This run uses the ASAP7 PDK with modified .lib files. The gates' delay, capacitance and power values were changed, so the results differ from those of the original ASAP7. The other PDK files (.lef, .gds, wire RC) are unchanged.

===== config.mk =====
export PLATFORM = asap7
export DESIGN_NAME = sw_cond
export DESIGN_NICKNAME = d
export VERILOG_FILES = /design/src/rtl/sw_cond.sv
export SDC_FILE = /design/constraint.sdc
export NUM_CORES = 1
export LEC_CHECK = 0
export BC_NLDM_LIB_FILES = /design/modified/asap7sc7p5t_AO_RVT_FF_nldm_211120.lib /design/modified/asap7sc7p5t_INVBUF_RVT_FF_nldm_220122.lib /design/modified/asap7sc7p5t_OA_RVT_FF_nldm_211120.lib /design/modified/asap7sc7p5t_SIMPLE_RVT_FF_nldm_211120.lib /design/modified/asap7sc7p5t_SEQ_RVT_FF_nldm_220123.lib
export BUFFER_PORTS_ARGS = -buffer_cell BUFx2_ASAP7_75t_R
export CAP_MARGIN = 20
export CORE_ASPECT_RATIO = 0.8
export CORE_MARGIN = 1
export CORE_UTILIZATION = 41
export CORNER = BC
export CTS_CLUSTER_DIAMETER = 5
export DETAILED_ROUTE_END_ITERATION = 6
export PLACE_DENSITY_LB_ADDON = 0.08
export SETUP_SLACK_MARGIN = 5.0
export SLEW_MARGIN = 40
export SYNTH_ARGS = -nofsm -noshare
export SYNTH_HDL_FRONTEND = slang
export SYNTH_SLANG_ARGS = --single-unit

===== constraint.sdc =====
# times in ps, capacitances in fF
create_clock -name clk -period 200 [get_ports clk]
set_input_delay 20 -clock clk [delete_from_list [all_inputs] [get_ports clk]]
set_output_delay 20 -clock clk [all_outputs]
set_load 0.5 [all_outputs]

===== src/rtl/sw_cond.sv =====
// sw_cond: switch conditioner for the single-cycle CPU board top.
// Synchronises and debounces the raw slide switches, produces per-switch
// rise/fall pulses, and generates the CPU clock-enable tick. The tick is
// either free-running (fast/slow period) or single-stepped from a switch.

module sw_cond #(
    parameter int SW_W          = 16,
    parameter int DB_TICK       = 1_000_000,
    parameter int TICK_FAST     = 2**25,
    parameter int TICK_SLOW     = 2**27,
    parameter int SPEED_BIT     = 15,
    parameter int STEP_MODE_BIT = 10,
    parameter int STEP_BIT      = 9
) (
    input  logic            clk,
    input  logic            rstn,
    input  logic [SW_W-1:0] sw_i,
    output logic [SW_W-1:0] sw_o,
    output logic [SW_W-1:0] sw_rise_o,
    output logic [SW_W-1:0] sw_fall_o,
    output logic            cpu_tick_o
);

    localparam int DBW  = $clog2(DB_TICK);
    localparam int TMAX = (TICK_SLOW > TICK_FAST) ? TICK_SLOW : TICK_FAST;
    localparam int TCW  = $clog2(TMAX);

    localparam logic [DBW-1:0] DB_LAST   = DBW'(DB_TICK - 1);
    localparam logic [TCW-1:0] FAST_LAST = TCW'(TICK_FAST - 1);
    localparam logic [TCW-1:0] SLOW_LAST = TCW'(TICK_SLOW - 1);

    logic [SW_W-1:0] sync1;
    logic [SW_W-1:0] sync2;
    // hist0 is the most recent stored sample, hist1 the one before it;
    // together with the incoming sample they form the 3-deep history.
    logic [SW_W-1:0] hist0;
    logic [SW_W-1:0] hist1;
    logic [DBW-1:0]  dbc;
    logic            strobe;
    logic [SW_W-1:0] accept;
    logic            restart;
    logic [TCW-1:0]  tc;
    logic [TCW-1:0]  tc_last;

    assign strobe  = (dbc == DB_LAST);
    // A bit flips when the incoming sample and both stored samples agree
    // on a level different from the currently reported one.
    assign accept  = strobe ? (~(sync2 ^ hist0) & ~(sync2 ^ hist1) & (sync2 ^ sw_o))
                            : '0;
    // Any accepted change of the speed or mode switch restarts the period.
    assign restart = accept[SPEED_BIT] | accept[STEP_MODE_BIT];
    assign tc_last = sw_o[SPEED_BIT] ? SLOW_LAST : FAST_LAST;

    // Two-flop synchroniser for the asynchronous switch inputs.
    always_ff @(posedge clk or negedge rstn) begin
        if (!rstn) begin
            sync1 <= '0;
            sync2 <= '0;
        end else begin
            sync1 <= sw_i;
            sync2 <= sync1;
        end
    end

    // Free-running debounce sample counter; strobe marks its last count.
    always_ff @(posedge clk or negedge rstn) begin
        if (!rstn) begin
            dbc <= '0;
        end else if (strobe) begin
            dbc <= '0;
        end else begin
            dbc <= dbc + 1'b1;
        end
    end

    // Shift the synchronised levels into the sample history on each strobe.
    always_ff @(posedge clk or negedge rstn) begin
        if (!rstn) begin
            hist0 <= '0;
            hist1 <= '0;
        end else if (strobe) begin
            hist0 <= sync2;
            hist1 <= hist0;
        end
    end

    // Debounced levels and their one-cycle edge pulses, updated together.
    always_ff @(posedge clk or negedge rstn) begin
        if (!rstn) begin
            sw_o      <= '0;
            sw_rise_o <= '0;
            sw_fall_o <= '0;
        end else begin
            sw_o      <= sw_o ^ accept;
            sw_rise_o <= accept & sync2;
            sw_fall_o <= accept & ~sync2;
        end
    end

    // CPU tick: period counter in run mode, step pulse in step mode. A
    // mode-entry pulse still present means the mode was off last cycle.
    always_ff @(posedge clk or negedge rstn) begin
        if (!rstn) begin
            tc         <= '0;
            cpu_tick_o <= 1'b0;
        end else if (restart) begin
            tc         <= '0;
            cpu_tick_o <= 1'b0;
        end else if (sw_o[STEP_MODE_BIT]) begin
            tc         <= '0;
            cpu_tick_o <= sw_rise_o[STEP_BIT] & ~sw_rise_o[STEP_MODE_BIT];
        end else if (tc == tc_last) begin
            tc         <= '0;
            cpu_tick_o <= 1'b1;
        end else begin
            tc         <= tc + 1'b1;
            cpu_tick_o <= 1'b0;
        end
    end

endmodule


===== asap7_excerpts/config.mk =====
# Excerpt of asap7/config.mk
# The design's config.mk overrides what is set with ?=.
export DONT_USE_CELLS          = *x1p*_ASAP7* *xp*_ASAP7*
export DONT_USE_CELLS          += SDF* ICG*
export MIN_ROUTING_LAYER       ?= M2
export MIN_CLK_ROUTING_LAYER   ?= M4
export MAX_ROUTING_LAYER       ?= M7

===== asap7_excerpts/tech.lef =====
# Excerpt of asap7/lef/asap7_tech_1x_201209.lef
LAYER M1
  TYPE ROUTING ;
  DIRECTION VERTICAL ;
  PITCH 0.036 ;
  WIDTH 0.018 ;
END M1
LAYER M2
  TYPE ROUTING ;
  DIRECTION HORIZONTAL ;
  WIDTH 0.018 ;
  PITCH 0.045 0.036 ;
END M2
LAYER M3
  TYPE ROUTING ;
  DIRECTION VERTICAL ;
  PITCH 0.036 ;
  WIDTH 0.018 ;
END M3
LAYER M4
  TYPE ROUTING ;
  DIRECTION HORIZONTAL ;
  PITCH 0.048 ;
  WIDTH 0.024 ;
END M4
LAYER M5
  TYPE ROUTING ;
  DIRECTION VERTICAL ;
  PITCH 0.048 ;
  WIDTH 0.024 ;
END M5
LAYER M6
  TYPE ROUTING ;
  DIRECTION HORIZONTAL ;
  PITCH 0.064 ;
  WIDTH 0.032 ;
END M6
LAYER M7
  TYPE ROUTING ;
  DIRECTION VERTICAL ;
  PITCH 0.064 ;
  WIDTH 0.032 ;
  TYPE ROUTING ;
  DIRECTION VERTICAL ;
END M7
# Excerpt of asap7/lef/asap7sc7p5t_28_R_1x_220121a.lef
SITE asap7sc7p5t
  CLASS CORE ;
  SIZE 0.054 BY 0.270 ;
END asap7sc7p5t

===== asap7_excerpts/setRC.tcl =====
# Excerpt of asap7/setRC.tcl
# kohm/um and fF/um, for estimates until the routed wires are extracted.
set_layer_rc -layer M2 -resistance 4.62311E-02 -capacitance 1.84542E-01
set_layer_rc -layer M3 -resistance 3.63251E-02 -capacitance 1.53955E-01
set_layer_rc -layer M4 -resistance 2.03083E-02 -capacitance 1.89434E-01
set_layer_rc -layer M5 -resistance 1.93005E-02 -capacitance 1.71593E-01
set_layer_rc -layer M6 -resistance 1.18619E-02 -capacitance 1.76146E-01
set_layer_rc -layer M7 -resistance 1.25311E-02 -capacitance 1.47030E-01
set_wire_rc -signal -resistance 3.23151E-02 -capacitance 1.73323E-01
set_wire_rc -clock -resistance 5.13971E-02 -capacitance 1.44549E-01

===== asap7_excerpts/modified/cells.lib =====
/* modified .lib: these are not the original PDK's values */
/* Excerpt of the modified library that the flow read. It holds, for a selection of cell families,
   the type with the most total area after synthesis of run 1. It also covers part of the worst
   setup path after layout of run 1. Delay tables are given for some arcs of that path, cut to the
   rows and columns near its slews and loads. Further tables are examples, with their first few
   index points only. Units and nominal conditions, the same in each file, are given once.
   Everything else is left out. */
/* /design/modified/asap7sc7p5t_AO_RVT_FF_nldm_211120.lib (modified) */
library (asap7sc7p5t_AO_RVT_FF_nldm_211120) {
  delay_model : table_lookup;
  capacitive_load_unit (1,ff);
  leakage_power_unit : "1pW";
  time_unit : "1ps";
  voltage_unit : "1V";
  nom_voltage : 0.77;
  lu_table_template (delay_template_7x7_x1) {
    variable_1 : input_net_transition;
    variable_2 : total_output_net_capacitance;
  }
  cell (AOI21x1_ASAP7_75t_R) {
    area : 0.11664;
    leakage_power () {
      value : 67.8658;
    }
    pin (Y) {
      direction : output;
      function : "(!A1 * !B) + (!A2 * !B)";
      timing () {
        related_pin : "A1";
        timing_sense : negative_unate;
        timing_type : combinational;
        cell_rise (delay_template_7x7_x1) {
          index_1 ("5, 10, 20");
          index_2 ("0.36, 0.72, 1.44");
          values ( \
            "4.29706, 5.04315, 6.4647", \
            "4.97401, 5.80343, 7.24961", \
            "5.90019, 6.85523, 8.5603" \
          );
        }
      }
    }
    pin (A1) {
      direction : input;
      capacitance : 1.36377;
    }
    pin (A2) {
      direction : input;
      capacitance : 1.19875;
    }
    pin (B) {
      direction : input;
      capacitance : 1.36578;
    }
  }
}
/* /design/modified/asap7sc7p5t_INVBUF_RVT_FF_nldm_220122.lib (modified) */
library (asap7sc7p5t_INVBUF_RVT_FF_nldm_211120) {
  lu_table_template (delay_template_7x7_x1) {
    variable_1 : input_net_transition;
    variable_2 : total_output_net_capacitance;
  }
  power_lut_template (power_template_7x7_x1) {
    variable_1 : input_transition_time;
    variable_2 : total_output_net_capacitance;
  }
  cell (BUFx2_ASAP7_75t_R) {
    area : 0.0729;
    leakage_power () {
      value : 72.1922;
    }
    pin (Y) {
      direction : output;
      function : "A";
    }
    pin (A) {
      direction : input;
      capacitance : 0.767466;
    }
  }
  cell (BUFx6f_ASAP7_75t_R) {
    area : 0.1458;
    pin (Y) {
      direction : output;
      function : "A";
      timing () {
        related_pin : "A";
        timing_sense : positive_unate;
        timing_type : combinational;
        cell_fall (delay_template_7x7_x1) {
          index_1 ("10, 20, 40, 80");
          index_2 ("5.76, 11.52, 23.04");
          values ( \
            "13.6355, 16.148, 20.5634", \
            "16.4571, 18.9235, 23.3364", \
            "20.5569, 23.1377, 27.6458", \
            "26.3293, 29.1048, 33.7706" \
          );
        }
      }
    }
    pin (A) {
      direction : input;
      capacitance : 1.7731;
    }
  }
  cell (INVx1_ASAP7_75t_R) {
    area : 0.04374;
    leakage_power () {
      value : 21.8529;
    }
    pin (Y) {
      direction : output;
      function : "!A";
      timing () {
        related_pin : "A";
        timing_sense : negative_unate;
        timing_type : combinational;
        cell_rise (delay_template_7x7_x1) {
          index_1 ("5, 10");
          index_2 ("0.72, 1.44");
          values ( \
            "4.68473, 6.46604", \
            "6.01789, 7.98289" \
          );
        }
      }
      internal_power () {
        related_pin : "A";
        rise_power (power_template_7x7_x1) {
          index_1 ("5, 10");
          index_2 ("0.72, 1.44");
          values ( \
            "0.0905461, 0.0932541", \
            "0.0871804, 0.0888102" \
          );
        }
      }
    }
    pin (A) {
      direction : input;
      capacitance : 0.847808;
    }
  }
}
/* /design/modified/asap7sc7p5t_OA_RVT_FF_nldm_211120.lib (modified) */
library (asap7sc7p5t_OA_RVT_FF_nldm_211120) {
  lu_table_template (delay_template_7x7_x1) {
    variable_1 : input_net_transition;
    variable_2 : total_output_net_capacitance;
  }
  cell (OA21x2_ASAP7_75t_R) {
    area : 0.10206;
    pin (Y) {
      direction : output;
      function : "(A1 * B) + (A2 * B)";
      timing () {
        related_pin : "A1";
        timing_sense : positive_unate;
        timing_type : combinational;
        cell_fall (delay_template_7x7_x1) {
          index_1 ("10, 20, 40, 80");
          index_2 ("2.88, 5.76, 11.52");
          values ( \
            "19.3039, 23.1772, 29.9886", \
            "21.3638, 25.2088, 31.9631", \
            "24.707, 28.6733, 35.5852", \
            "29.7991, 33.8842, 40.9123" \
          );
        }
      }
    }
    pin (A1) {
      direction : input;
      capacitance : 0.717294;
    }
    pin (A2) {
      direction : input;
      capacitance : 0.752248;
    }
    pin (B) {
      direction : input;
      capacitance : 0.738132;
    }
  }
  cell (OAI22x1_ASAP7_75t_R) {
    area : 0.1458;
    leakage_power () {
      value : 123.68;
    }
    pin (Y) {
      direction : output;
      function : "(!A1 * !A2) + (!B1 * !B2)";
    }
    pin (A1) {
      direction : input;
      capacitance : 1.38926;
    }
    pin (A2) {
      direction : input;
      capacitance : 1.54882;
    }
    pin (B1) {
      direction : input;
      capacitance : 1.28109;
    }
    pin (B2) {
      direction : input;
      capacitance : 1.44914;
    }
  }
}
/* /design/modified/asap7sc7p5t_SIMPLE_RVT_FF_nldm_211120.lib (modified) */
library (asap7sc7p5t_SIMPLE_RVT_FF_nldm_250407) {
  lu_table_template (delay_template_7x7) {
    variable_1 : input_net_transition;
    variable_2 : total_output_net_capacitance;
  }
  power_lut_template (power_template_7x7) {
    variable_1 : input_transition_time;
    variable_2 : total_output_net_capacitance;
  }
  cell (AND2x2_ASAP7_75t_R) {
    area : 0.08748;
    cell_leakage_power : 71.2838;
    leakage_power () {
      value : 71.2838;
    }
    pin (Y) {
      direction : output;
      function : "(A * B)";
      internal_power () {
        related_pin : "B";
        rise_power (power_template_7x7) {
          index_1 ("5, 10, 20");
          index_2 ("1.44, 2.88");
          values ( \
            "0.537051, 0.554985", \
            "0.52893, 0.544606", \
            "0.51871, 0.528406" \
          );
        }
      }
    }
    pin (A) {
      direction : input;
      capacitance : 0.656011;
    }
    pin (B) {
      direction : input;
      capacitance : 0.669333;
    }
  }
  cell (AND3x1_ASAP7_75t_R) {
    area : 0.08748;
    pin (Y) {
      direction : output;
      function : "(A * B * C)";
      timing () {
        related_pin : "B";
        timing_sense : positive_unate;
        timing_type : combinational;
        cell_fall (delay_template_7x7) {
          index_1 ("10, 20");
          index_2 ("0.72, 1.44");
          values ( \
            "15.3685, 17.7397", \
            "18.6518, 21.0821" \
          );
        }
      }
    }
    pin (A) {
      direction : input;
      capacitance : 0.757854;
    }
    pin (B) {
      direction : input;
      capacitance : 0.710439;
    }
    pin (C) {
      direction : input;
      capacitance : 0.748684;
    }
  }
  cell (NAND2x1_ASAP7_75t_R) {
    area : 0.08748;
    cell_leakage_power : 49.6555;
    leakage_power () {
      value : 49.6555;
    }
    pin (Y) {
      direction : output;
      function : "(!A) + (!B)";
      timing () {
        related_pin : "A";
        timing_sense : negative_unate;
        timing_type : combinational;
        cell_rise (delay_template_7x7) {
          index_1 ("5, 10, 20");
          index_2 ("0.72, 1.44");
          values ( \
            "8.99573, 11.3184", \
            "10.897, 13.2335", \
            "14.2614, 17.0414" \
          );
        }
      }
    }
    pin (A) {
      direction : input;
      capacitance : 1.48899;
    }
    pin (B) {
      direction : input;
      capacitance : 1.49116;
    }
  }
  cell (NOR2x1_ASAP7_75t_R) {
    area : 0.08748;
    cell_leakage_power : 60.0935;
    leakage_power () {
      value : 60.0935;
    }
    pin (Y) {
      direction : output;
      function : "(!A * !B)";
      timing () {
        related_pin : "A";
        timing_sense : negative_unate;
        timing_type : combinational;
        cell_rise (delay_template_7x7) {
          index_1 ("5, 10, 20");
          index_2 ("0.72, 1.44");
          values ( \
            "6.86443, 8.7756", \
            "8.09743, 10.0696", \
            "9.68593, 12.0373" \
          );
        }
      }
    }
    pin (A) {
      direction : input;
      capacitance : 1.06765;
    }
    pin (B) {
      direction : input;
      capacitance : 1.08211;
    }
  }
  cell (OR3x2_ASAP7_75t_R) {
    area : 0.10206;
    pin (Y) {
      direction : output;
      function : "(A) + (B) + (C)";
      timing () {
        related_pin : "A";
        timing_sense : positive_unate;
        timing_type : combinational;
        cell_fall (delay_template_7x7) {
          index_1 ("5, 10, 20, 40");
          index_2 ("2.88, 5.76");
          values ( \
            "17.447, 20.6619", \
            "18.27, 21.486", \
            "20.2042, 23.415", \
            "23.9673, 27.1882" \
          );
        }
      }
    }
    pin (A) {
      direction : input;
      capacitance : 0.850942;
    }
    pin (B) {
      direction : input;
      capacitance : 0.797074;
    }
    pin (C) {
      direction : input;
      capacitance : 0.83643;
    }
  }
  cell (OR4x1_ASAP7_75t_R) {
    area : 0.10206;
    cell_leakage_power : 77.1678;
    leakage_power () {
      value : 77.1678;
    }
    pin (Y) {
      direction : output;
      function : "(A) + (B) + (C) + (D)";
    }
    pin (A) {
      direction : input;
      capacitance : 0.854009;
    }
    pin (B) {
      direction : input;
      capacitance : 0.797739;
    }
    pin (C) {
      direction : input;
      capacitance : 0.796034;
    }
    pin (D) {
      direction : input;
      capacitance : 0.819576;
    }
  }
  cell (OR5x2_ASAP7_75t_R) {
    area : 0.13122;
    pin (Y) {
      direction : output;
      function : "(A) + (B) + (C) + (D) + (E)";
      timing () {
        related_pin : "B";
        timing_sense : positive_unate;
        timing_type : combinational;
        cell_fall (delay_template_7x7) {
          index_1 ("20, 40");
          index_2 ("1.44, 2.88");
          values ( \
            "25.7766, 28.2108", \
            "28.7746, 31.207" \
          );
        }
      }
    }
    pin (A) {
      direction : input;
      capacitance : 0.737442;
    }
    pin (B) {
      direction : input;
      capacitance : 0.679306;
    }
    pin (C) {
      direction : input;
      capacitance : 0.67672;
    }
    pin (D) {
      direction : input;
      capacitance : 0.676559;
    }
    pin (E) {
      direction : input;
      capacitance : 0.731124;
    }
  }
  cell (TIEHIx1_ASAP7_75t_R) {
    area : 0.04374;
    cell_leakage_power : 0.795658;
    leakage_power () {
      value : 0.795658;
    }
    pin (H) {
      direction : output;
      function : "1";
    }
  }
  cell (XOR2x2_ASAP7_75t_R) {
    area : 0.16038;
    cell_leakage_power : 104.095;
    leakage_power () {
      value : 104.095;
    }
    pin (Y) {
      direction : output;
      function : "(A * !B) + (!A * B)";
      timing () {
        related_pin : "A";
        timing_sense : non_unate;
        timing_type : combinational;
        cell_rise (delay_template_7x7) {
          index_1 ("5, 10, 20");
          index_2 ("1.44, 2.88");
          values ( \
            "18.3073, 20.3562", \
            "19.4702, 21.5224", \
            "21.4927, 23.5466" \
          );
        }
      }
    }
    pin (A) {
      direction : input;
      capacitance : 1.37424;
    }
    pin (B) {
      direction : input;
      capacitance : 1.4928;
    }
  }
}
/* /design/modified/asap7sc7p5t_SEQ_RVT_FF_nldm_220123.lib (modified) */
library (asap7sc7p5t_SEQ_RVT_FF_nldm_220123) {
  lu_table_template (delay_template_7x7) {
    variable_1 : input_net_transition;
    variable_2 : total_output_net_capacitance;
  }
  power_lut_template (passive_power_template_7x1) {
    variable_1 : input_transition_time;
  }
  cell (DFFASRHQNx1_ASAP7_75t_R) {
    area : 0.37908;
    leakage_power () {
      value : 226.898;
    }
    pin (QN) {
      direction : output;
      function : "IQN";
      timing () {
        related_pin : "CLK";
        timing_sense : non_unate;
        timing_type : rising_edge;
        cell_fall (delay_template_7x7) {
          index_1 ("5, 10, 20");
          index_2 ("0.72, 1.44, 2.88");
          values ( \
            "43.4617, 48.1244, 55.6404", \
            "45.285, 49.9537, 57.4705", \
            "48.6196, 53.2809, 60.8079" \
          );
        }
      }
    }
    pin (CLK) {
      direction : input;
      capacitance : 0.654098;
      internal_power () {
        when : "(!D * !RESETN * !SETN * !QN)";
        rise_power (passive_power_template_7x1) {
          index_1 ("5, 10, 20");
          values ( \
            "0.2007, 0.197796, 0.194983" \
          );
        }
      }
    }
    pin (D) {
      direction : input;
      capacitance : 0.810458;
    }
    pin (RESETN) {
      direction : input;
      capacitance : 1.04378;
    }
    pin (SETN) {
      direction : input;
      capacitance : 1.5138;
    }
    ff (IQN,IQNN) {
      clear : "!SETN";
      clocked_on : "CLK";
      next_state : "!D";
      preset : "!RESETN";
    }
  }
}

(results with the modified .lib)
; ---- Word-level counts from Yosys, hierarchy flattened
; Cells that the tools add are included.
[classes]
addsub = 2
n_eq_ne = 2
n_mux = 9
bitwise = 14
[op_table]
columns = cell, n
row1 = $mux W27, 4
row2 = $and A16 B16 Y16, 4
row3 = $xor A16 B16 Y16, 4
row4 = $not A16 Y16, 3
row5 = $add A27 B1 Y27 const B, 1
row6 = $eq A27 B27 Y1, 1
row7 = $add A20 B1 Y20 const B, 1
row8 = $eq A20 B20 Y1 const B, 1
row9 = $mux W20, 1
row10 = $mux W16, 1
row11 = $mux W1, 3
row12 = $and A1 B1 Y1, 1
row13 = $not A1 Y1, 1
row14 = $or A1 B1 Y1, 1
[totals]
reg_bits = 160
inputBits = 18
out_inout_bits = 49

; ---- Depth between registers and ports, before layout
; Gate-level depths: netlist of run 1.
[depth]
word_depth = 7
mapped_depth = 7

; ---- Worst setup path before layout of run 1
; No wires, ideal clock.
[synth_timing]
kind = register -> register
startpoint = register dbc[0]
endpoint = register sw_fall_o[11]
arrival_ps = 212.1
required_ps = 182.1
setup_slack_ps = -30.0
stages_incl_launch_ff = 7
synth_period_minus_slack_ps = 230.0
path_cell_list = DFFASRHQNx1 > OR5x2 > OR3x2 > NOR3x2 > BUFx6f > AND3x2 > AND3x2
[synth_between]
elab_chain_cells = 3
[synth_rtl]
columns = element, line_no
row1 = from (decl), 38  ; logic [DBW-1:0] dbc;
row2 = from (signal assigned), 72  ; dbc <= dbc + 1'b1;
row3 = $eq A20 B20 Y1, 45  ; assign strobe = (dbc == DB_LAST);
row4 = $mux W16, 48  ; assign accept = strobe ? (~(sync2 ^ hist0) & ~(sync2 ^ hist1) & (sync2 ^ sw_o))
row5 = $and A16 B16 Y16, 96  ; sw_fall_o <= accept & ~sync2;
row6 = to (signal assigned), 96
row7 = to (decl), 20  ; output logic [SW_W-1:0] sw_fall_o,
; No other way between the ends.
; A chain may end at the register's enable or synchronous reset.

; ---- Worst setup path after layout of run 1
[layout_timing]
startpoint = register dbc[3]
endpoint = register tc[2]
[layout_between]
elab_chain_cells = 4
[layout_rtl]
columns = element, line_no
row1 = $eq A20 B20 Y1, 45
row2 = $mux W16, 48
row3 = $or A1 B1 Y1, 51  ; assign restart = accept[SPEED_BIT] | accept[STEP_MODE_BIT];
row4 = $mux W27, 106  ; end else if (restart) begin
row5 = to (signal assigned), 116  ; tc <= tc + 1'b1;
row6 = to (decl), 42  ; logic [TCW-1:0] tc;
; No other way between the ends.

; ---- The excerpt's cells in the synthesized netlist of run 1
[synth_cell_usage]
columns = cell, n, total_area_um2
row1 = DFFASRHQNx1, 160, 60.653
row2 = INVx1, 91, 3.980
row3 = AND2x2, 45, 3.937
row4 = AOI21x1, 30, 3.499
row5 = AND3x1, 39, 3.412
row6 = OR4x1, 30, 3.062
row7 = OAI22x1, 15, 2.187
row8 = XOR2x2, 13, 2.085
row9 = OA21x2, 19, 1.939
row10 = NAND2x1, 18, 1.575
row11 = BUFx2, 9, 0.656
row12 = BUFx6f, 4, 0.583
row13 = NOR2x1, 6, 0.525
row14 = OR5x2, 1, 0.131
row15 = OR3x2, 1, 0.102
row16 = TIEHIx1, 1, 0.044
row17 = other types (15), 95, 10.060
row18 = all cells, 577, 98.430

; ---- Slew, load and delay along the final worst setup path of run 1
; Extracted parasitics: loads include the wires, and delays are computed at the effective capacitance, not at the whole load.
[layout_launch]
kind = register -> register
launch_clock_arrival_ps = 64.9
[layout_path_arcs]
columns = cell, arc, edges, wire_delay_in_ps, input_transition_ps, fanout, load_cap_fF, cell_delay_ps
row1 = DFFASRHQNx1, CLK->QN, rise->fall, 0.0, 17.9, 2, 1.86, 54.7
row2 = OR5x2, B->Y, fall->fall, 0.2, 26.0, 2, 1.88, 27.4
row3 = OR3x2, A->Y, fall->fall, 0.1, 10.2, 3, 4.40, 19.8
row4 = OR3x4, B->Y, fall->fall, 0.5, 13.0, 11, 18.71, 32.6
row5 = OA21x2, A1->Y, fall->fall, 2.5, 27.2, 3, 6.54, 26.4
row6 = BUFx6f, A->Y, fall->fall, 2.3, 22.2, 10, 9.69, 17.3
row7 = AND3x1, B->Y, fall->fall, 3.0, 15.4, 1, 0.98, 18.0
[layout_capture]
arrival_ps = 269.6
required_ps = 256.4
setup_slack_ps = -13.1

(results with the modified .lib)
==> results of run 1 <==
-- cell type report --
class	count	area, sq um
Tap cell	102	2.97
Tie cell	160	7.00
Inverter	91	3.99
Clock buffer	23	4.49
Multi-Input combinational cell	308	35.6
Sequential cell	160	60.7
Timing Repair Buffer	251	21.2
Clock inverter	7	0.598
Fill cell	1215	102
-- logic make-up after synthesis --
| family | Yosys count |
|---|---|
| simple gates | 205 |
| flops | 160 |
| buf+inv | 108 |
| compound gates | 83 |
| xor+xnor | 20 |
| other cells | 1 |
-- synthesized netlist by cell type, types with 3 or more instances --
cell         instances
DFFASRHQNx1        160
INVx1               91
AND2x2              45
AND3x1              39
AOI21x1             30
OR4x1               30
OR2x2               24
OA21x2              19
NAND2x1             18
OR3x1               18
OAI22x1             15
XOR2x2              13
OAI21x1             12
AND3x2              10
BUFx2                9
XNOR2x2              7
NOR2x1               6
OR5x1                5
BUFx3                4
BUFx6f               4
OA211x2              4
OR3x4                3
-- state kept, by name (all words and copies together), names as in the netlist --
| name | cells |
|---|---|
| hist0 | 16 |
| sw_fall_o | 16 |
| dbc | 20 |
| sync2 | 16 |
| sw_rise_o | 16 |
| sw_o | 16 |
| tc | 27 |
| cpu_tick_o | 1 |
| hist1 | 16 |
| sync1 | 16 |
-- worst min-delay path, delay by kind of cell --
family / cells / cell delay [ps]
buffers and inverters: 5 / 73
-- metrics by stage --
step	hold slack, ps	util, %	setup TNS, ps	area (sq um)
detailed placement	18.6	51.4	-49.6	122
global route	3.01	57.3	-941	136
floorplan	-0.115	-	-1348	109
finish	4.59	57.3	-602	136
global placement	18.6	51.4	-25.0	122
CTS	2.99	56.8	-306	135
-- power groups by stage --
stage	combinational (W)	sequential (W)	clock (W)
2_1_floorplan	0.0000386	0.000462	0
3_3_place_gp	0.0000844	0.000463	0
3_5_place_dp	0.0000848	0.000463	0
4_1_cts	0.000120	0.000453	0.00118
5_1_grt	0.000130	0.000453	0.00122
6_report	0.000122	0.000453	0.00116
-- path summary, 6_finish.rpt --
path	to	slack (ps)	cells after the start
min in group clk	sync1[7]$_DFF_PN0_	6	6
worst max-delay path	tc[2]$_DFF_PN0_	-13	6
worst max register to register	tc[2]$_DFF_PN0_	-13	6
worst min-delay path	tc[24]$_DFF_PN0_	5	5
worst min register to register	sync2[15]$_DFF_PN0_	33	1
max in group asynchronous	dbc[16]$_DFF_PN0_	128	5
-- layer usage --
metal  global-route usage [%]  wire length [um]  vias up  share of wire [%]
M4                       2.31               112       44                6.4
M2                       17.0               713     3750                 41
M3                       14.7               870      235                 50
M1                          -                 -     2553                  -
M7                          0                 0        -                  0
M5                       2.07                41        0                2.4
M6                          0                 0        0                  0
-- layout by cell type, fill, tap and decap left out, types with 15 or more instances in the layout --
cell         count
DFFASRHQNx1    160
TIEHIx1        160
BUFx2          150
INVx1           90
BUFx3           79
AND3x1          30
AOI21x1         30
AND2x4          29
OR4x1           26
OR2x2           24
BUFx6f          20
OA21x2          19
NAND2x1         18
OR3x1           17
AND2x2          16
BUFx10          16
OAI22x1         15
-- what timing repair did --
item	4_1_cts	5_1_grt
setup endpoints to repair	110	113
hold buffers	84	0
pin swaps	5	6
endpoints found under the hold margin	52	0
gates cloned	0	1
setup buffers	5	7
gates resized for setup	21	12
==> results.json, run 1 <==
{
  "syn_inst": 577,
  "crit_type": "flip-flop to flip-flop",
  "wirelength_um": 1740,
  "violations": "negative setup slack",
  "dr.pass1.iters": 3,
  "grt_overflow_total": 0,
  "rsz0062_at_grt": "true",
  "diodes": 0,
  "cts_tree": "built",
  "yosysTopAreaCell": "DFFASRHQNx1",
  "end_kind": "flip-flop",
  "ir_drop_mv": 6.68,
  "grt_pass1_vias": 6304,
  "cts_max_level": 4,
  "hpwl_um": 1210,
  "pwr-share-clk_pct": 67.0,
  "rows": 51,
  "syn_area_per_cell_sq_um": 0.171,
  "crit_slowest_cell": "DFFASRHQNx1",
  "synthSimpleGateAreaFrac_pct": 19.4,
  "slew_viol_final": 0,
  "synthXorXnorAreaFrac_pct": 3.26,
  "gp_congestion": 0.566,
  "areaGrowthSynthToFinish_pct": 38.6,
  "synth_compound_area_share_pct": 9.97,
  "cp.required_ps": 256,
  "yosysTopAreaCellShare_pct": 61.6,
  "nets": 1007,
  "yosys_warnings": 1,
  "grt.total_usage_pct": 7.35,
  "total_power_w": 0.00174,
  "pre_cts_ws_ps": -3.90,
  "die_x_um": 19.3,
  "drt_iter0_markers": 209,
  "pwr-share-seq_pct": 26.0,
  "critPathMaxStageDelay_ps": 55,
  "timing.final.ws_setup_ps": -13.1,
  "hold_class": "input pin to async pin",
  "status": "finished, violations left",
  "p_sw_w": 0.000665,
  "ios": 67,
  "start_util_pct": 41.4,
  "ant_nets": 0,
  "io_buffers": 66,
  "maxSlewHeadroom_pct": 54.9,
  "finalWorstPathRequiredPeriod_ps": 213,
  "critPathLaunchType": "flip-flop",
  "clockRootBuffer": "BUFx4",
  "core_area_sq_um": 238,
  "timing.fmax_ghz": 4.69,
  "worstPathCellList": "OR5x2 > OR3x2 > OR3x4 > OA21x2 > BUFx6f > AND3x1",
  "clk_pin_slew_ps": 18,
  "yosysSeqAreaShare_pct": 61.6,
  "critPathTopFamily": "simple AND/OR/NAND/NOR gates",
  "crit_arrival_ps": 270,
  "cts_buffers": 17,
  "synth.area.top_cells": "DFFASRHQNx1, INVx1, AND2x2",
  "syn_area_sq_um": 98.4,
  "wl_per_cell_um": 1.58,
  "startpoint": "dbc[3]$_DFF_PN0_",
  "final_cells": 1102,
  "r2r-start": "dbc[3]$_DFF_PN0_",
  "via_count": 6582,
  "cts_num_sinks": 160,
  "drc": 0,
  "placedCellCount": 975,
  "setup_viol": 99,
  "hold_violations": 0,
  "synth_cell_types": 31,
  "crit_fanout": 11,
  "clk_path_buf_depth": 2,
  "power_frac_comb_pct": 7.0,
  "drive_above_1_share_pct": 42.8,
  "async_flop_share_pct": 100,
  "via_per_inst": 5.97,
  "period_share_pct": 107,
  "die_h_um": 15.9,
  "synth_comb_area_leader": "simple AND/OR/NAND/NOR gates",
  "tightest_slew_ps": 144,
  "clk_latency_ps": 65,
  "intPower_w": 0.00107,
  "grt_pass1_wl_um": 2920,
  "sw_frac_of_total_pct": 38.3,
  "path_buf_inv": 1,
  "synth-seq-cells": 160,
  "synthAdderAreaFrac_pct": 0,
  "ys.flop_type": "DFFASRHQNx1",
  "power.leakage_nw": 71.1,
  "power.density_mw_per_mm2": 12700,
  "grt_start_max_net_pins": 37,
  "maxCapViolations": 0,
  "skew_ps": 5.96,
  "dieArea_sq_um": 306
}
Note: power is estimated with default switching activity, not from simulation.
==> run 2, diff against run 1 <==
CORE_MARGIN = 0.5   (was 1)
TNS_END_PERCENT = 5   (was unset)
(results with the modified .lib)
==> run 2 against run 1 <==
The flow still finishes with violations (negative setup slack). Die area fell by 11%. Critical endpoint is now sw_fall_o[12]$_DFF_PN0_. Clock power barely moved. Via count fell by 0.24%. Largest power group unchanged. Critical path type unchanged. Combinational power barely moved. Final cell count fell by 0.91%. Utilization fell by 1.1 points. Total power rose by 0.64%. Sequential share of layout area rose by 0.86 points. First-iteration DRC count fell by 52%. Critical path depth did not move. Global-route usage rose by 0.76 points. Sequential power barely moved.
==> results.json, run 2 (same netlist as run 1, synthesis figures left out) <==
{
  "status": "finished, violations left",
  "violations": "negative setup slack",
  "cts_max_level": 4,
  "hold_class": "input pin to async pin",
  "wirelength_um": 1710,
  "drc": 0,
  "skew_ps": 4.67,
  "reg_top3": "tc (27), dbc (20)",
  "clk_pin_slew_ps": 13,
  "die_h_um": 14.9,
  "drive_above_1_share_pct": 41.9,
  "grt_start_max_net_pins": 38,
  "area.sequential_sq_um": 60.7,
  "gp_congestion": 0.542,
  "period_share_pct": 104,
  "multi_input_area_sq_um": 33.8,
  "top_register": "tc",
  "core_area_sq_um": 238,
  "grt_overflow_total": 0,
  "end_kind": "flip-flop",
  "startpoint": "dbc[1]$_DFF_PN0_",
  "maxCapViolations": 0,
  "tns_ps": -226,
  "diodes": 0,
  "reg2reg_depth": 6,
  "hold_violations": 0,
  "hpwl_um": 1170,
  "die_x_um": 18.3,
  "power.leakage_nw": 66.7,
  "rsz0062_at_grt": "true",
  "clockRootBuffer": "BUFx4",
  "dr.pass1.iters": 4,
  "dpl-instance-area_sq_um": 120,
  "nets": 995,
  "tightest_slew_ps": 98.0,
  "final_cell_mix": "DFFASRHQNx1, TIEHIx1, BUFx2, INVx1, BUFx3",
  "placedCellCount": 972,
  "io_buffers": 66,
  "grt_pass1_wl_um": 2920,
  "grt_pass1_vias": 6456,
  "ios": 67,
  "cts_num_sinks": 160,
  "fin_area_sq_um": 134,
  "drt_iter0_markers": 101,
  "grt.total_usage_pct": 8.10,
  "via_per_inst": 6.01,
  "cp.required_ps": 246,
  "rows": 51,
  "timing.final.ws_setup_ps": -8.32,
  "final_cells": 1092,
  "setup_viol": 71,
  "slew_viol_final": 0,
  "ant_nets": 0,
  "critPathLaunchType": "flip-flop",
  "timing.fmax_ghz": 4.80,
  "clk_latency_ps": 64,
  "clk_path_buf_depth": 2,
  "crit_fanout": 8,
  "cts_buffers": 17,
  "finalWorstPathRequiredPeriod_ps": 208,
  "fill_cells": 1157,
  "cts_tree": "built",
  "power.density_mw_per_mm2": 13100,
  "dieArea_sq_um": 272,
  "crit_arrival_ps": 254,
  "start_util_pct": 41.4,
  "areaGrowthSynthToFinish_pct": 36.0,
  "ir_drop_mv": 7.33,
  "r2r-start": "dbc[1]$_DFF_PN0_",
  "largest_register_ffs": 27,
  "maxSlewHeadroom_pct": 69.4,
  "wl_per_cell_um": 1.56,
  "crit_type": "flip-flop to flip-flop",
  "via_count": 6566,
  "pre_cts_ws_ps": -4.15
}
## run 2: final timing paths
kind	slack, ps	end
worst max-delay path	-8	sw_fall_o[12]$_DFF_PN0_
worst min-delay path	6	sw_rise_o[4]$_DFF_PN0_
worst max register to register	-8	sw_fall_o[12]$_DFF_PN0_
worst min register to register	34	sync2[3]$_DFF_PN0_
max in group asynchronous	149	sw_rise_o[2]$_DFF_PN0_
min in group clk	6	sync1[10]$_DFF_PN0_
## run 2: timing repair
item	CTS	global route
setup endpoints to repair	111	117
endpoints found under the hold margin	55	0
gates resized for setup	15	9
cloned	0	0
hold buffers	84	0
pin swaps	10	12
setup buffers	2	2
## run 2: stage by stage
stage,total power (W),util [%],hold WS [ps]
6_report,0.00175,56.3,5.86
5_1_grt,0.00181,56.3,3.41
4_1_cts,0.00176,55.9,3.13
3_5_place_dp,0.000545,50.5,18.6
3_3_place_gp,0.000545,50.5,18.6
2_1_floorplan,0.000501,-,-0.115
## run 2: metal layers
| layer | vias up | track usage, % | wire length, um |
|---|---|---|---|
| M1 | 2531 | - | - |
| M2 | 3741 | 19.0 | 705 |
| M3 | 248 | 16.6 | 866 |
| M4 | 46 | 1.98 | 96 |
| M5 | 0 | 2.16 | 37 |
| M6 | 0 | 0 | 0 |
| M7 | - | 0 | 0 |
## run 2: final cells by class
cell class              instances  area share [%]
clock buffers                  20            2.95
tie cells                     160            5.23
multi-input cells             308            25.3
flip-flops and latches        160            45.3
repair buffers                239            14.8
well taps                     102            2.22
inverters                      91            2.98
clock inverters                12            1.22
## run 2: power by group
part           total (W)  leakage, nW  internal (W)  switching [W]
logic           0.000119         43.0     0.0000355      0.0000837
registers       0.000452         19.9      0.000442      0.0000107
clock network    0.00118         3.75      0.000540       0.000638
total            0.00175         66.7       0.00102       0.000732
## run 2: worst max-delay path, stage by stage, from the launching register on
cell and delay (ps):
DFFASRHQNx1 53, OR5x2 29, OR3x2 20, NOR3x2 14, BUFx6f 17, AND3x4 27
AND3x2 26
==> run 3, diff against run 2 <==
CTS_BUF_LIST = BUFx8_ASAP7_75t_R   (was unset)
(results with the modified .lib)
==> run 3 against run 2 <==
Worst hold slack worse by 5.1 ps. First-iteration DRC count is 31% higher. Largest power group unchanged. Largest cell class unchanged. The flow still finishes with violations (negative setup slack). Critical path depth unchanged. Global-route usage decreased by 0.064 points.
==> results.json, run 3 (same netlist as run 1, synthesis figures left out) <==
{
  "dr.pass1.iters": 3,
  "timing.final.ws_setup_ps": -7.80,
  "via_per_inst": 6.01,
  "sw_frac_of_total_pct": 44.0,
  "wl_m2_um": 702,
  "grt_pass1_wl_um": 2900,
  "crit_arrival_ps": 239,
  "intPower_w": 0.000898,
  "maxCapViolations": 0,
  "drc": 0,
  "hpwl_um": 1170,
  "io_buffers": 66,
  "power.leakage_nw": 65.2,
  "placedCellCount": 972,
  "rows": 51,
  "grt.total_usage_pct": 8.04,
  "startpoint": "dbc[1]$_DFF_PN0_",
  "pre_cts_ws_ps": -4.15,
  "end_kind": "flip-flop",
  "nets": 976,
  "drt_iter0_markers": 132,
  "skew_ps": 4.45,
  "largest_register_ffs": 27,
  "crit_fanout": 8,
  "tightest_slew_ps": 97.9,
  "diodes": 0,
  "start_util_pct": 41.4,
  "violations": "negative setup slack",
  "timing.fmax_ghz": 4.81,
  "r2r-start": "dbc[1]$_DFF_PN0_",
  "p_sw_w": 0.000707,
  "cts_num_sinks": 160,
  "drive_above_1_share_pct": 40.5,
  "die_h_um": 14.9,
  "die_x_um": 18.3,
  "ios": 67,
  "grt_pass1_vias": 6393,
  "core_area_sq_um": 238,
  "ant_nets": 0,
  "wl_m4_um": 93,
  "dpl-instance-area_sq_um": 120,
  "grt_start_max_net_pins": 38,
  "power.density_mw_per_mm2": 12200,
  "cts_tree": "built",
  "slew_viol_final": 0,
  "areaGrowthSynthToFinish_pct": 33.8,
  "power_frac_comb_pct": 6.9,
  "clk_pin_slew_ps": 15,
  "finalWorstPathRequiredPeriod_ps": 208,
  "top_register": "tc",
  "status": "finished, violations left",
  "crit_type": "flip-flop to flip-flop",
  "clockRootBuffer": "BUFx8",
  "highest-signal-layer": "M5",
  "wirelength_um": 1700,
  "wl_per_cell_um": 1.58,
  "reg2reg_depth": 6,
  "via_count": 6450,
  "ir_drop_mv": 5.06,
  "final_cell_mix": "DFFASRHQNx1, TIEHIx1, BUFx2, INVx1, BUFx3",
  "final_cells": 1073,
  "gp_congestion": 0.542,
  "pwr-share-seq_pct": 28.1,
  "dieArea_sq_um": 272,
  "clk_latency_ps": 49,
  "critPathLaunchType": "flip-flop",
  "clk_path_buf_depth": 2,
  "fin_area_sq_um": 132,
  "rsz0062_at_grt": "true",
  "worstReg2RegEnd": "sw_fall_o[12]$_DFF_PN0_",
  "hold_class": "input pin to async pin",
  "cts_max_level": 4,
  "cp.required_ps": 231,
  "setup_viol": 69,
  "grt_overflow_total": 0,
  "cts_buffers": 17,
  "wl_m3_um": 865,
  "period_share_pct": 104,
  "maxSlewHeadroom_pct": 69.4,
  "worst-r2r-setup-slack_ps": -8,
  "reg_top3": "tc (27), dbc (20)",
  "hold_violations": 0,
  "critPathCapture": "sw_fall_o[12]$_DFF_PN0_",
  "pwr-share-clk_pct": 64.9
}
## run 3: changes by cell type in the layout (fill, tap and decap cells not counted), sizes merged
| cell | before | now |
|---|---|---|
| INV | 101 | 102 |
| BUF | 259 | 239 |
## run 3: metrics by stage
| stage | hold WS, ps | total power (W) | util, % | setup TNS [ps] |
|---|---|---|---|---|
| finish | 0.740 | 0.00161 | 55.4 | -228 |
| CTS | 2.75 | 0.00162 | 55.1 | -78.5 |
| global route | 3.25 | 0.00166 | 55.4 | -510 |
| detailed placement | 18.6 | 0.000545 | 50.5 | -28.4 |
| global placement | 18.6 | 0.000545 | 50.5 | -12.7 |
| floorplan | -0.115 | 0.000501 | - | -1367 |
## run 3: timing repair
item	CTS	global route
endpoints found under the hold margin	42	0
resized for setup	12	9
pin swaps	7	16
setup buffers	2	1
hold buffers	66	0
setup endpoints to repair	107	113
## run 3: worst min-delay path by stage
stage | startpoint | depth (start not counted) | slack, ps | end
floorplan | rstn | 0 | -0.1 | cpu_tick_o$_DFF_PN0_
global placement | sw_i[4] | 1 | 19 | sync1[4]$_DFF_PN0_
detailed placement | sw_i[6] | 1 | 19 | sync1[6]$_DFF_PN0_
CTS | rstn | 3 | 3 | sw_rise_o[4]$_DFF_PN0_
global route | rstn | 3 | 3 | sw_o[0]$_DFF_PN0_
finish | rstn | 3 | 0.7 | sw_rise_o[4]$_DFF_PN0_
## run 3: cell type report
class                   count  area (sq um)
clock buffers              19          3.32
inverters                  91          3.98
multi-input cells         308          33.6
repair buffers            220          18.5
flip-flops and latches    160          60.7
clock inverters            13          1.69
tie cells                 160          7.00
well taps                 102          2.97
fillers                  1182           106
## run 3: power by group through the flow
stage,clock network [W],logic [W],registers [W]
6_report,0.00104,0.000111,0.000452
5_1_grt,0.00109,0.000119,0.000452
4_1_cts,0.00106,0.000111,0.000452
3_5_place_dp,0,0.0000822,0.000463
3_3_place_gp,0,0.0000818,0.000463
2_1_floorplan,0,0.0000386,0.000462
## run 3: critical path, cell delays in order, from the launching register on
cell and delay, ps:
DFFASRHQNx1 53, OR5x2 29, OR3x2 21, NOR3x2 14
BUFx6f 17, AND3x4 27, AND3x2 26
## run 3: routing by layer
| metal | up-vias | global-route usage, % |
|---|---|---|
| M1 | 2493 | - |
| M2 | 3664 | 18.9 |
| M6 | 0 | 0 |
| M7 | - | 0 |
| M5 | 0 | 2.02 |
| M3 | 247 | 16.5 |
| M4 | 46 | 2.11 |
